--- src/rtl/seg595_pkg.sv ---
// seg595_pkg
//   Shared definitions for the 74HC595 seven-segment scanner:
//   - FONT        : 16-entry hex font, 7 bits {g,f,e,d,c,b,a}, bit = 1 means lit
//   - state_t     : scanner FSM state encoding
//   - SHIFT_TICKS : ticks spent in SHIFT (two ticks per serial bit, 16 bits)
//   - sel_byte()  : digit-select byte for a given digit index
package seg595_pkg;

  localparam int SHIFT_TICKS = 32;

  localparam logic [6:0] FONT [16] = '{
    7'h3F, 7'h06, 7'h5B, 7'h4F, 7'h66, 7'h6D, 7'h7D, 7'h07,
    7'h7F, 7'h6F, 7'h77, 7'h7C, 7'h39, 7'h5E, 7'h79, 7'h71
  };

  typedef enum logic [2:0] {
    ST_IDLE    = 3'd0,
    ST_LOAD    = 3'd1,
    ST_SHIFT   = 3'd2,
    ST_LATCH_H = 3'd3,
    ST_LATCH_L = 3'd4,
    ST_HOLD    = 3'd5
  } state_t;

  // One-hot select for digit 'index' when 'active', otherwise no digit.
  // dig_act_low flips the whole byte so the selected bit reads 0.
  function automatic logic [7:0] sel_byte(input logic [2:0] index,
                                          input logic       active,
                                          input logic       dig_act_low);
    logic [7:0] sel;
    sel = active ? (8'h01 << index) : 8'h00;
    return dig_act_low ? ~sel : sel;
  endfunction

endpackage

--- src/rtl/seg595_font.sv ---
// seg595_font
//   Combinational hex-to-segment decoder. Polarity and decimal point are
//   applied by the parent.
//   code : 4-bit hex digit
//   segs : {g,f,e,d,c,b,a}, 1 = lit
module seg595_font
  import seg595_pkg::*;
(
  input  logic [3:0] code,
  output logic [6:0] segs
);

  assign segs = FONT[code];

endmodule

--- src/rtl/seg595_scan_gen.sv ---
// seg595_scan_gen
//   Multiplexed seven-segment scanner feeding two cascaded 74HC595s.
//   Each digit gets a 16-bit word {seg_byte, sel_byte}, shifted MSB first,
//   then latched with RCK. Everything advances on a one-clk tick every
//   CLK_DIV clocks; one tick is half an SCK period.
//   Ports:
//     clk, rst_n  : system clock, asynchronous active-low reset
//     dat         : 4 bits per digit, digit 0 in dat[3:0]
//     dat_en      : per-digit enable (0 = digit dark and not selected)
//     dot_en      : per-digit decimal point
//     blank       : 1 = whole frame dark
//     seg_rck     : 595 storage latch clock
//     seg_sck     : 595 shift clock
//     seg_din     : 595 serial data
//     frame_done  : one-clk pulse when the last digit's dwell ends
module seg595_scan_gen
  import seg595_pkg::*;
#(
  parameter int NUM_DIGITS   = 8,
  parameter int CLK_DIV      = 150,
  parameter int HOLD_TICKS   = 0,
  parameter bit SEG_ACT_HIGH = 1'b1,
  parameter bit DIG_ACT_LOW  = 1'b1
) (
  input  logic                    clk,
  input  logic                    rst_n,
  input  logic [4*NUM_DIGITS-1:0] dat,
  input  logic [NUM_DIGITS-1:0]   dat_en,
  input  logic [NUM_DIGITS-1:0]   dot_en,
  input  logic                    blank,
  output logic                    seg_rck,
  output logic                    seg_sck,
  output logic                    seg_din,
  output logic                    frame_done
);

  localparam int DIV_W = $clog2(CLK_DIV);
  localparam int IDX_W = (NUM_DIGITS > 1) ? $clog2(NUM_DIGITS) : 1;

  state_t                  state, state_nxt;
  logic [DIV_W-1:0]        div_cnt;
  logic                    tick;
  logic [IDX_W-1:0]        digit_idx;
  logic [4:0]              bit_k;
  logic [7:0]              hold_cnt;
  logic [15:0]             word;

  logic [4*NUM_DIGITS-1:0] snap_dat;
  logic [NUM_DIGITS-1:0]   snap_en;
  logic [NUM_DIGITS-1:0]   snap_dot;
  logic                    snap_blank;

  // Tick divider
  assign tick = (div_cnt == DIV_W'(CLK_DIV - 1));

  always_ff @(posedge clk or negedge rst_n) begin
    if (!rst_n)    div_cnt <= '0;
    else if (tick) div_cnt <= '0;
    else           div_cnt <= div_cnt + 1'b1;
  end

  // Word build. Digit 0's LOAD takes the snapshot on the same edge that
  // builds its word, so that word is formed from the live inputs; later
  // digits read the held snapshot, keeping the whole frame coherent.
  logic                    use_live;
  logic [4*NUM_DIGITS-1:0] frame_dat;
  logic [NUM_DIGITS-1:0]   frame_en;
  logic [NUM_DIGITS-1:0]   frame_dot;
  logic                    frame_blank;
  logic [3:0]              cur_code;
  logic [6:0]              font_segs;
  logic                    digit_lit;
  logic [7:0]              seg_lit;
  logic [7:0]              seg_out;
  logic [15:0]             word_nxt;

  assign use_live    = (digit_idx == '0);
  assign frame_dat   = use_live ? dat    : snap_dat;
  assign frame_en    = use_live ? dat_en : snap_en;
  assign frame_dot   = use_live ? dot_en : snap_dot;
  assign frame_blank = use_live ? blank  : snap_blank;
  assign cur_code    = frame_dat[4*digit_idx +: 4];
  assign digit_lit   = frame_en[digit_idx] & ~frame_blank;

  seg595_font u_font (
    .code (cur_code),
    .segs (font_segs)
  );

  assign seg_lit  = digit_lit ? {frame_dot[digit_idx], font_segs} : 8'h00;
  assign seg_out  = SEG_ACT_HIGH ? seg_lit : ~seg_lit;
  assign word_nxt = {seg_out, sel_byte(3'(digit_idx), digit_lit, DIG_ACT_LOW)};

  // FSM
  logic digit_done;
  logic last_digit;

  assign last_digit = (digit_idx == IDX_W'(NUM_DIGITS - 1));

  always_ff @(posedge clk or negedge rst_n) begin
    if (!rst_n) state <= ST_IDLE;
    else        state <= state_nxt;
  end

  always_comb begin
    state_nxt  = state;
    digit_done = 1'b0;
    if (tick) begin
      unique case (state)
        ST_IDLE:    state_nxt = ST_LOAD;
        ST_LOAD:    state_nxt = ST_SHIFT;
        ST_SHIFT:   if (bit_k == 5'(SHIFT_TICKS - 1)) state_nxt = ST_LATCH_H;
        ST_LATCH_H: state_nxt = ST_LATCH_L;
        ST_LATCH_L: begin
          if (HOLD_TICKS == 0) begin
            state_nxt  = ST_LOAD;
            digit_done = 1'b1;
          end else begin
            state_nxt  = ST_HOLD;
          end
        end
        ST_HOLD: begin
          if (hold_cnt == 8'(HOLD_TICKS - 1)) begin
            state_nxt  = ST_LOAD;
            digit_done = 1'b1;
          end
        end
        default:    state_nxt = ST_IDLE;
      endcase
    end
  end

  // Datapath and pins
  always_ff @(posedge clk or negedge rst_n) begin
    if (!rst_n) begin
      seg_rck    <= 1'b0;
      seg_sck    <= 1'b0;
      seg_din    <= 1'b0;
      frame_done <= 1'b0;
      digit_idx  <= '0;
      bit_k      <= '0;
      hold_cnt   <= '0;
      word       <= '0;
      snap_dat   <= '0;
      snap_en    <= '0;
      snap_dot   <= '0;
      snap_blank <= 1'b0;
    end else begin
      frame_done <= digit_done & last_digit;
      if (tick) begin
        unique case (state)
          ST_LOAD: begin
            word  <= word_nxt;
            bit_k <= '0;
            if (use_live) begin
              snap_dat   <= dat;
              snap_en    <= dat_en;
              snap_dot   <= dot_en;
              snap_blank <= blank;
            end
          end
          ST_SHIFT: begin
            bit_k <= bit_k + 1'b1;
            // Even k: drop SCK and present the next bit (15 - k/2 == ~k[4:1]);
            // odd k: raise SCK with data held a full tick.
            if (!bit_k[0]) begin
              seg_sck <= 1'b0;
              seg_din <= word[~bit_k[4:1]];
            end else begin
              seg_sck <= 1'b1;
            end
          end
          ST_LATCH_H: seg_rck <= 1'b1;
          ST_LATCH_L: begin
            seg_rck  <= 1'b0;
            hold_cnt <= '0;
          end
          ST_HOLD:    hold_cnt <= hold_cnt + 1'b1;
          default: ;
        endcase
        if (digit_done) digit_idx <= last_digit ? '0 : digit_idx + 1'b1;
      end
    end
  end

endmodule

--- config.mk ---
export PLATFORM = asap7
export DESIGN_NAME = seg595_scan_gen
export DESIGN_NICKNAME = d
export VERILOG_FILES = /design/src/rtl/seg595_pkg.sv /design/src/rtl/seg595_font.sv /design/src/rtl/seg595_scan_gen.sv
export SDC_FILE = /design/constraint.sdc
export NUM_CORES = 1
export LEC_CHECK = 0
export BUFFER_PORTS_ARGS = -buffer_cell BUFx2_ASAP7_75t_R
export CAP_MARGIN = 20
export CORE_AREA = 0.5 0.5 15.3 15.5
export CORNER = BC
export DETAILED_ROUTE_END_ITERATION = 16
export DIE_AREA = 0 0 15.8 16
export PLACE_DENSITY = 0.52
export SLEW_MARGIN = 20
export SYNTH_ARGS = -nofsm -noshare
export SYNTH_HDL_FRONTEND = slang
export SYNTH_SLANG_ARGS = --single-unit
--- constraint.sdc ---
# times in ps, capacitances in fF
create_clock -name clk -period 305 [get_ports clk]
set_clock_uncertainty 5 [all_clocks]
set_input_delay 30.5 -clock clk [delete_from_list [all_inputs] [get_ports clk]]
set_output_delay 30.5 -clock clk [all_outputs]
set_load 2 [all_outputs]
==> metrics.csv, run 1 <==
stage;metric;value;unit
clocking;CTS Buf Count;9;
global_route;Tot GR Track Use;7.36;%
clocking;CTS Hold Bufs;64;
setup_path;flop-to-flop setup slack;40;ps
cells_and_area;share of layout cells above drive strength 1;33.2;%
pwr;Int Pwr;0.373;mW
global_route;largest net degree at the start of global routing;63;
cells_and_area;area of the multi-input gates;35.4;um2
setup_path;Crit Path Class;reg -> reg;
clocking;Clock Latency Late Sink;49;ps
route;Routed WL per cell;1.80;um
pwr;sw frac;33.1;%
timing;final hold slack;-2.09;ps
route;DRT Wirelength;1500;um
clocking;post-cts sizing count;0;
route;First DRT Iteration DRCs;152;
timing;setup_tns;0;ps
timing;Fin. Hold Viols;2;
clocking;htree depth;3;
synth;synth unique cells;37;
pwr;Clk pwr share;40.2;%
die;Die Width;15.8;um
timing;final worst-path cycle share;86.9;%
route;Final ANT Viol Nets;0;
synth;syn avg cell area;0.144;um2
setup_path;Worst Path Max Fanout;24;
route;DRC;0;
setup_path;Critical Path RT;335;ps
synth;Mapped Area;75.1;um2
job;total of max-cap violations;0;
setup_path;Crit. End Element;flop;
clocking;clock root buffer;BUFx4;
pwr;leak pwr;46.8;nW
cells_and_area;ant diodes;0;
pwr;combinational power share;12.7;%
timing;post-layout min period;265;ps
timing;Worst-Margin Slew;146;ps
synth;synthesis-stage register bit count;90;
clocking;CTS tree;built;
placed_design;GPL Wtd Cong;0.523;
pwr;pwr/cell area;6180;nW/um2
timing;Max Clock Freq;3780;MHz
synth;Mapped Cells;523;
setup_path;Reg-to-Reg Start;digit_idx[0];
global_route;GRT overflow;0;
die;Boundary Pins;55;
timing;RSZ-0062 raised after global routing;false;
clocking;Worst-path clk slew;20;ps
synth;top_reg_cell synth;DFFASRHQNx1;
die;Die Area;253;um2
placed_design;I/O Buffers;54;
setup_path;Critical Path Start Type;flop;
clocking;clk sinks;90;
status;failing checks;negative hold slack;
synth;Yosys warnings;1;
timing;fin. max-slew vios;0;
timing;endpoints failing setup;0;
cells_and_area;Reg area;34.1;um2
die;CORE AREA;219;um2
setup_path;worst r2r path cells;7;
die;initial core utilization;34.3;%
synth;FFs w/ async S/R, synth;100;%
timing;Slew headroom;54.4;%
pwr;P_sw;0.185;mW
global_route;vias in the first global route;4909;
clocking;post-CTS setup buffers;0;
min_path;HP Class;in -> async;
status;outcome;finished with violations;
pwr;VDD IR max;1860;uV
die;Die Height;16;um
cells_and_area;P&R area growth vs syn;20.2;%
synth;register area share after synthesis;45.4;%
pwr;Design Power;0.557;mW
route;Vias/cell;6.45;
clocking;CTS max path bufs;2;
cells_and_area;filler instances;1114;
setup_path;crit path DAT;295;ps
setup_path;reg2reg end;word[9];
route;via count;5353;
global_route;first-pass GRT wire length;2410;um
placed_design;dpl hpwl;1110;um
die;FP Rows;55;
route;DR pass1 iterations;2;
pwr;sequential power share;47.1;%
cells_and_area;NumNets Final;770;
-- area by class of cell --
class	count	area share, %
multi-input cells	340	39.2
flip-flops and latches	90	37.8
repair buffers	130	10.9
tie cells	90	4.36
well taps	110	3.55
inverters	58	2.88
clock buffers	9	1.02
clock inverters	3	0.275
-- power groups by stage --
stage | Combinational [mW] | Clock, mW | Sequential [mW]
final | 0.0706 | 0.224 | 0.263
after global routing | 0.0748 | 0.242 | 0.262
after CTS | 0.0706 | 0.230 | 0.263
after detailed placement | 0.0529 | 0 | 0.271
after global placement | 0.0527 | 0 | 0.271
after floorplan | 0.0279 | 0 | 0.271
-- cell families (layout without fill, tap and decap cells) --
group / count (synthesis) / in the layout / share of synthesized area [%]
AND/OR/NAND/NOR: 173 / 173 / 21.0
AO/OA/AOI/OAI: 159 / 159 / 24.5
buffers and inverters: 92 / 200 / 7.34
flip-flops: 90 / 90 / 45.4
XOR/XNOR: 8 / 8 / 1.71
other: 1 / 90 / 0.0583
-- synthesized netlist by cell type (13+ instances only) --
cell          n  share of area, %
INVx1        57               3.3
NAND2x1      31               3.6
BUFx2        22               2.1
DFFASRHQNx1  90                45
OA21x2       15               2.0
AND2x2       32               3.7
OR3x1        16               1.9
NOR2x1       41               4.8
OA211x2      24               3.7
AND3x1       22               2.6
AO21x1       64               7.5
AOI22x1      13               2.5
-- per-layer routing --
layer / share of wire [%] / global-route usage [%] / wire, um
M7: 0 / 0 / 0
M3: 49 / 14.1 / 732
M4: 5.1 / 1.73 / 76
M2: 44 / 18.6 / 662
M5: 1.7 / 1.67 / 26
M6: 0 / 0 / 0
-- worst max-delay path: stages, from the launching register on --
cell	delay (ps)
DFFASRHQNx1	65
BUFx3	39
NAND3x1	21
AOI21x1	12
AND4x1	36
AND3x1	31
OA211x2	23
AO211x2	17
-- worst max path at each step --
stage | start | end | slack (ps) | depth (start not counted)
6_report | digit_idx[0] | word[9] | 40 | 7
5_1_grt | digit_idx[0] | word[9] | 34 | 7
4_1_cts | digit_idx[0] | word[9] | 41 | 7
3_5_place_dp | digit_idx[0] | word[9] | 44 | 7
3_3_place_gp | digit_idx[0] | word[9] | 48 | 7
2_1_floorplan | digit_idx[1] | word[13] | 66 | 8
-- sequential cells by signal (all words and copies together) (netlist names), 3 cells and up --
register   count
digit_idx      3
snap_dat      28
div_cnt        8
bit_k          5
state          3
snap_dot       7
snap_en        7
hold_cnt       8
word          16
-- cell usage in the layout (no fill, tap or decap), types with 2 or more instances in the layout --
| cell type | n |
|---|---|
| BUFx3 | 9 |
| AND2x2 | 32 |
| OA211x2 | 24 |
| AOI21x1 | 5 |
| NOR2x1 | 41 |
| OA21x2 | 15 |
| AND3x1 | 22 |
| OR3x1 | 16 |
| BUFx6f | 3 |
| AND4x1 | 9 |
| BUFx4 | 9 |
| AO32x1 | 4 |
| DFFASRHQNx1 | 90 |
| XNOR2x2 | 6 |
| INVx1 | 57 |
| AO32x2 | 2 |
| NAND2x1 | 31 |
| XOR2x2 | 2 |
| AOI211x1 | 7 |
| BUFx2 | 118 |
| OAI22x1 | 6 |
| AOI22x1 | 13 |
| INVx4 | 2 |
| OAI21x1 | 10 |
| TIEHIx1 | 90 |
| AO21x1 | 64 |
| OR2x2 | 6 |
| AO211x2 | 6 |
| OR4x1 | 9 |
| NAND3x1 | 3 |
-- metrics by stage --
step	cell area (um2)	setup WS, ps	cells	utilization, %
finish	90.3	40.1	830	41.2
global route	90.3	33.8	830	41.2
CTS	90.3	40.6	830	41.2
detailed placement	84.4	44.4	754	38.6
global placement	84.4	47.6	754	38.6
floorplan	79.0	66.2	612	-
Power figures use the tool's default switching activity.
==> run 2: changes to the inputs <==
- CAP_MARGIN: 20 -> 5
- GPL_TIMING_DRIVEN: default -> 0
- PLACE_DENSITY: 0.52 -> 0.54
- clock period: 305 -> 240 ps (I/O delays scaled with it)
==> run 2 against run 1 <==
The run ends with negative setup slack unresolved. Flip-flop and latch count did not move. Maximum frequency increased by 8.6%. Sequential share of layout area shrank 2.8 points. Combinational power up 46%. Total power grew 45%. Routed wire length is 7.1% higher. Worst hold slack improved by 3.2 ps. Critical endpoint is now word[10]. Largest power group is now clock.
==> metrics.csv, run 2 (synthesized netlist as in run 1, its figures left out) <==
stage;metric;value;unit
global_route;GRT overflow;0;
timing;Slew headroom;70.2;%
setup_path;Critical Path Start Type;flop;
clocking;clk sinks;90;
min_path;HP Class;in -> async;
setup_path;Max stage delay on crit path;55;ps
cells_and_area;Top reg by flops;snap_dat;
cells_and_area;commonest non-fill, non-tap cell in the layout;BUFx2;
clocking;CTS tree;built;
die;Die Height;16;um
status;outcome;finished with violations;
route;via count;5640;
global_route;Tot GR Track Use;7.85;%
setup_path;Slowest cell on crit path;DFFASRHQNx1;
timing;endpoints failing setup;6;
route;First DRT Iteration DRCs;175;
cells_and_area;NumNets Final;835;
global_route;vias in the first global route;5459;
pwr;leak pwr;55.8;nW
route;DRC;0;
timing;Worst-Margin Slew;95.2;ps
global_route;largest net degree at the start of global routing;34;
route;Vias/cell;6.27;
cells_and_area;most frequent cells in the layout;148 x BUFx2, 90 x DFFASRHQNx1, 90 x TIEHIx1, 64 x AO21x1, 57 x INVx1;
route;DRT Wirelength;1600;um
pwr;VDD IR max;2570;uV
die;CORE AREA;219;um2
cells_and_area;P&R area growth vs syn;29.7;%
route;DR pass1 iterations;3;
clocking;Worst-path clk slew;21;ps
die;Die Width;15.8;um
timing;RSZ-0062 raised after global routing;true;
cells_and_area;share of layout cells above drive strength 1;39.7;%
die;FP Rows;55;
setup_path;buffers plus inverters on the worst setup path;2;
route;Final ANT Viol Nets;0;
cells_and_area;final cell count without fillers;899;
timing;Worst Slack Setup Final;-3.93;ps
placed_design;Setup WS pre-CTS;-22.8;ps
die;Die Area;253;um2
setup_path;crit path DAT;275;ps
setup_path;Crit path top cell by count;OA211x2;
clocking;Clock Latency Late Sink;52;ps
placed_design;I/O Buffers;54;
timing;Fin. Hold Viols;0;
route;Routed WL per cell;1.78;um
die;Boundary Pins;55;
setup_path;Critical Path RT;271;ps
setup_path;Crit Path Class;reg -> reg;
clocking;htree depth;3;
clocking;clock root buffer;BUFx4;
timing;setup_tns;-14.0;ps
timing;post-layout min period;244;ps
setup_path;crit path cell chain;BUFx3 > NAND2x1 > OA211x2 > OR4x1 > BUFx6f > OA211x2 > AO32x1 > OAI22x1;
clocking;CTS max path bufs;2;
timing;final worst-path cycle share;102;%
cells_and_area;number of flip-flops in the largest register;28;
setup_path;Crit. End Element;flop;
job;total of max-cap violations;0;
cells_and_area;biggest regs;snap_dat: 28 flops, word: 16 flops;
placed_design;GPL Wtd Cong;0.556;
status;failing checks;negative setup slack;
die;initial core utilization;34.3;%
cells_and_area;ant diodes;0;
pwr;Design Power;0.810;mW
clocking;CTS Buf Count;9;
global_route;first-pass GRT wire length;2580;um
pwr;pwr/cell area;8320;nW/um2
timing;fin. max-slew vios;0;
setup_path;Worst Path Max Fanout;8;
timing;Max Clock Freq;4100;MHz
placed_design;Post-Place Cells;778;
placed_design;dpl hpwl;1160;um
setup_path;Top delay family on crit path;compound AO/OA/AOI/OAI gates;
cells_and_area;filler instances;1114;
run 2: changes by cell type in the layout (fill, tap and decap cells not counted), sizes merged:
cell	before	now
INV	61	62
BUF	139	207
run 2: area by class of cell:
cell class                      instances  area (um2)  area share, %
Timing Repair Buffer                  162        12.8           13.1
Tap cell                              110        3.21           3.29
Tie cell                               90        3.94           4.04
Clock buffer                           12        1.50           1.54
Sequential cell                        90        34.1           35.0
Inverter                               58        2.60           2.66
Clock inverter                          4       0.379          0.389
Multi-Input combinational cell        340        35.5           36.4
Buffer                                 33        3.43           3.52
run 2: final timing paths:
| kind | startpoint | endpoint | slack (ps) | cells after the start |
|---|---|---|---|---|
| hold reg to reg | word[6] | word[6] | 33 | 1 |
| hold / removal | rst_n | div_cnt[6] | 1 | 4 |
| setup / recovery | digit_idx[1] | word[10] | -4 | 8 |
| max in group asynchronous | rst_n | snap_en[2] | 183 | 4 |
| setup reg to reg | digit_idx[1] | word[10] | -4 | 8 |
| min in group clk | dat[20] | snap_dat[20] | 3 | 4 |
run 2: what timing repair did:
action,4_1_cts,5_1_grt
cloned,0,2
setup buffers,12,12
endpoints found under the hold margin,67,13
hold buffers,67,13
endpoints found under the setup margin,47,34
pin swaps,5,7
resized for setup,18,9
run 2: through the flow:
step	hold slack (ps)	utilization, %	area, um2
global route	0.0408	44.5	97.4
detailed placement	27.8	39.6	86.8
CTS	0.462	43.4	95.1
finish	1.14	44.5	97.4
floorplan	2.10	-	79.0
global placement	33.7	39.3	86.1
run 2: worst register-to-register path: cells and delay by family (launching register included):
kind | cells | stage delay (ps)
AO/OA/AOI/OAI | 4 | 97
AND/OR/NAND/NOR | 2 | 34
buffers and inverters | 2 | 39
flip-flops | 1 | 55
run 2: where the power goes:
group          total, mW  switching, mW  leakage, nW  internal (mW)
logic              0.103         0.0504         44.9         0.0528
registers          0.333              0         9.44          0.333
clock network      0.374          0.207         1.51          0.167
run 2: layer usage:
layer	vias up	GRT usage (%)	wire length, um
M6	0	0	0
M3	216	16.8	868
M1	2227	-	-
M2	3166	17.8	627
M7	-	0	0
M5	0	1.46	22
M4	31	2.09	85
==> run 3: changes to the inputs <==
==> constraint.sdc (replaced) <==
# times in ps, capacitances in fF
create_clock -name clk -period 240 [get_ports clk]
set_clock_uncertainty 5 [all_clocks]
set_input_delay 48 -clock clk [delete_from_list [all_inputs] [get_ports clk]]
set_output_delay 48 -clock clk [all_outputs]
set_load 2 [all_outputs]
==> run 3 against run 2 <==
The flow still finishes with violations (negative setup slack). Critical path depth stayed put. Non-clock buffer count is 62 lower. Largest cell class unchanged. Critical endpoint unchanged. Count of clock-buffer cells in the layout is the same. First-iteration DRC count shrank 12%. Via count shrank 4.8%.
==> metrics.csv, run 3 (synthesized netlist as in run 1, its figures left out) <==
stage;metric;value;unit
clocking;CTS tree;built;
route;DR pass1 iterations;3;
pwr;sequential power share;42.4;%
setup_path;Worst Path Max Fanout;8;
route;First DRT Iteration DRCs;154;
timing;Max Clock Freq;4100;MHz
setup_path;crit path DAT;275;ps
setup_path;Crit path top cell by count;OA211x2;
timing;final worst-path cycle share;102;%
cells_and_area;final non-filler cell area;92.9;um2
placed_design;Post-Place Cells;778;
die;Die Height;16;um
setup_path;Crit Path Class;reg -> reg;
status;outcome;finished with violations;
job;total of max-cap violations;0;
cells_and_area;most frequent cells in the layout;90 x DFFASRHQNx1, 90 x TIEHIx1, 85 x BUFx2, 64 x AO21x1, 57 x INVx1;
route;Final ANT Viol Nets;0;
clocking;CTS max path bufs;2;
die;CORE AREA;219;um2
cells_and_area;Top reg by flops;snap_dat;
clocking;clock root buffer;BUFx4;
timing;RSZ-0062 raised after global routing;true;
clocking;htree depth;3;
clocking;Clock Latency Late Sink;51;ps
die;Die Width;15.8;um
pwr;sw frac;31.8;%
timing;Slew headroom;74.2;%
cells_and_area;final cell count without fillers;837;
pwr;leak pwr;53.1;nW
pwr;combinational power share;10.3;%
cells_and_area;biggest regs;snap_dat: 28 flops, word: 16 flops;
route;DR WL M4;85;um
placed_design;dpl hpwl;1160;um
cells_and_area;filler instances;1126;
setup_path;Critical Path Start Type;flop;
global_route;largest net degree at the start of global routing;34;
placed_design;area of placed instances;86.8;um2
setup_path;Top delay family on crit path;compound AO/OA/AOI/OAI gates;
pwr;P_sw;0.250;mW
status;failing checks;negative setup slack;
placed_design;I/O Buffers;54;
clocking;Worst-path clk slew;22;ps
global_route;first-pass GRT wire length;2510;um
route;DRC;0;
die;Die Area;253;um2
route;WL M3;830;um
global_route;GRT overflow;0;
pwr;Clk pwr share;47.3;%
cells_and_area;ant diodes;0;
die;initial core utilization;34.3;%
min_path;HP Class;in -> reg;
setup_path;Crit. End Element;flop;
pwr;VDD IR max;2520;uV
route;via count;5368;
setup_path;Max stage delay on crit path;55;ps
clocking;clk sinks;90;
die;Boundary Pins;55;
cells_and_area;number of flip-flops in the largest register;28;
route;Routed WL per cell;1.86;um
pwr;Int Pwr;0.537;mW
timing;fin. max-slew vios;0;
setup_path;Critical Path RT;271;ps
timing;setup_tns;-12.6;ps
route;DRT Wirelength;1560;um
route;M2 Wirelength;612;um
timing;post-layout min period;244;ps
timing;endpoints failing setup;6;
cells_and_area;share of layout cells above drive strength 1;34.5;%
die;FP Rows;55;
cells_and_area;NumNets Final;773;
placed_design;GPL Wtd Cong;0.556;
setup_path;Slowest cell on crit path;DFFASRHQNx1;
global_route;Tot GR Track Use;7.66;%
clocking;CTS Buf Count;9;
setup_path;buffers plus inverters on the worst setup path;2;
timing;Fin. Hold Viols;0;
cells_and_area;P&R area growth vs syn;23.7;%
timing;Worst Slack Setup Final;-3.79;ps
setup_path;crit path cell chain;BUFx3 > NAND2x1 > OA211x2 > OR4x1 > BUFx6f > OA211x2 > AO32x1 > OAI22x1;
pwr;pwr/cell area;8470;nW/um2
global_route;vias in the first global route;5173;
route;Vias/cell;6.41;
timing;final hold slack;3.38;ps
timing;Worst-Margin Slew;82.7;ps
[run 3: final timing paths]
path,from,endpoint,slack [ps],cells after the start
hold / removal,dat[20],snap_dat[20],3,2
setup / recovery,digit_idx[1],word[10],-4,8
max in group asynchronous,rst_n,snap_dat[19],157,3
min in group asynchronous,rst_n,hold_cnt[2],7,2
setup reg to reg,digit_idx[1],word[10],-4,8
hold reg to reg,word[6],word[6],33,1
[run 3: per-stage QoR]
step                      setup WS [ps]  util, %  power [mW]
after floorplan                    1.19        -       0.380
after global routing              -9.34     42.4       0.816
after global placement            -24.5     39.3       0.412
after detailed placement          -22.8     39.6       0.417
after CTS                         -3.44     41.3       0.788
final                             -3.79     42.4       0.787
[run 3: timing repair]
item,CTS,global route
setup endpoints to repair,47,34
endpoints found under the hold margin,7,17
cloned,0,2
hold buffers,1,17
gates resized for setup,18,9
setup buffers,12,12
pin swaps,5,8
[run 3: power by group through the flow]
stage / clock network (mW) / registers (mW) / logic, mW
final: 0.372 / 0.333 / 0.0811
after CTS: 0.381 / 0.333 / 0.0738
after global placement: 0 / 0.345 / 0.0669
after global routing: 0.397 / 0.333 / 0.0858
after detailed placement: 0 / 0.345 / 0.0720
after floorplan: 0 / 0.345 / 0.0355
[run 3: final cells by class]
| cell class | instances | area, um2 | area share (%) |
|---|---|---|---|
| multi-input combinational | 340 | 35.5 | 38.2 |
| sequential | 90 | 34.1 | 36.7 |
| timing repair buffer | 100 | 8.24 | 8.87 |
| tie | 90 | 3.94 | 4.24 |
| buffer | 33 | 3.41 | 3.67 |
| tap | 110 | 3.21 | 3.45 |
| inverter | 58 | 2.60 | 2.79 |
| clock buffer | 12 | 1.50 | 1.62 |
| clock inverter | 4 | 0.379 | 0.408 |
[run 3: metal layers]
metal | share of wire, % | global-route usage, %
M2 | 39 | 17.4
M3 | 53 | 16.1
M4 | 5.5 | 2.19
M5 | 1.7 | 1.65
M6 | 0 | 0
M7 | 0 | 0
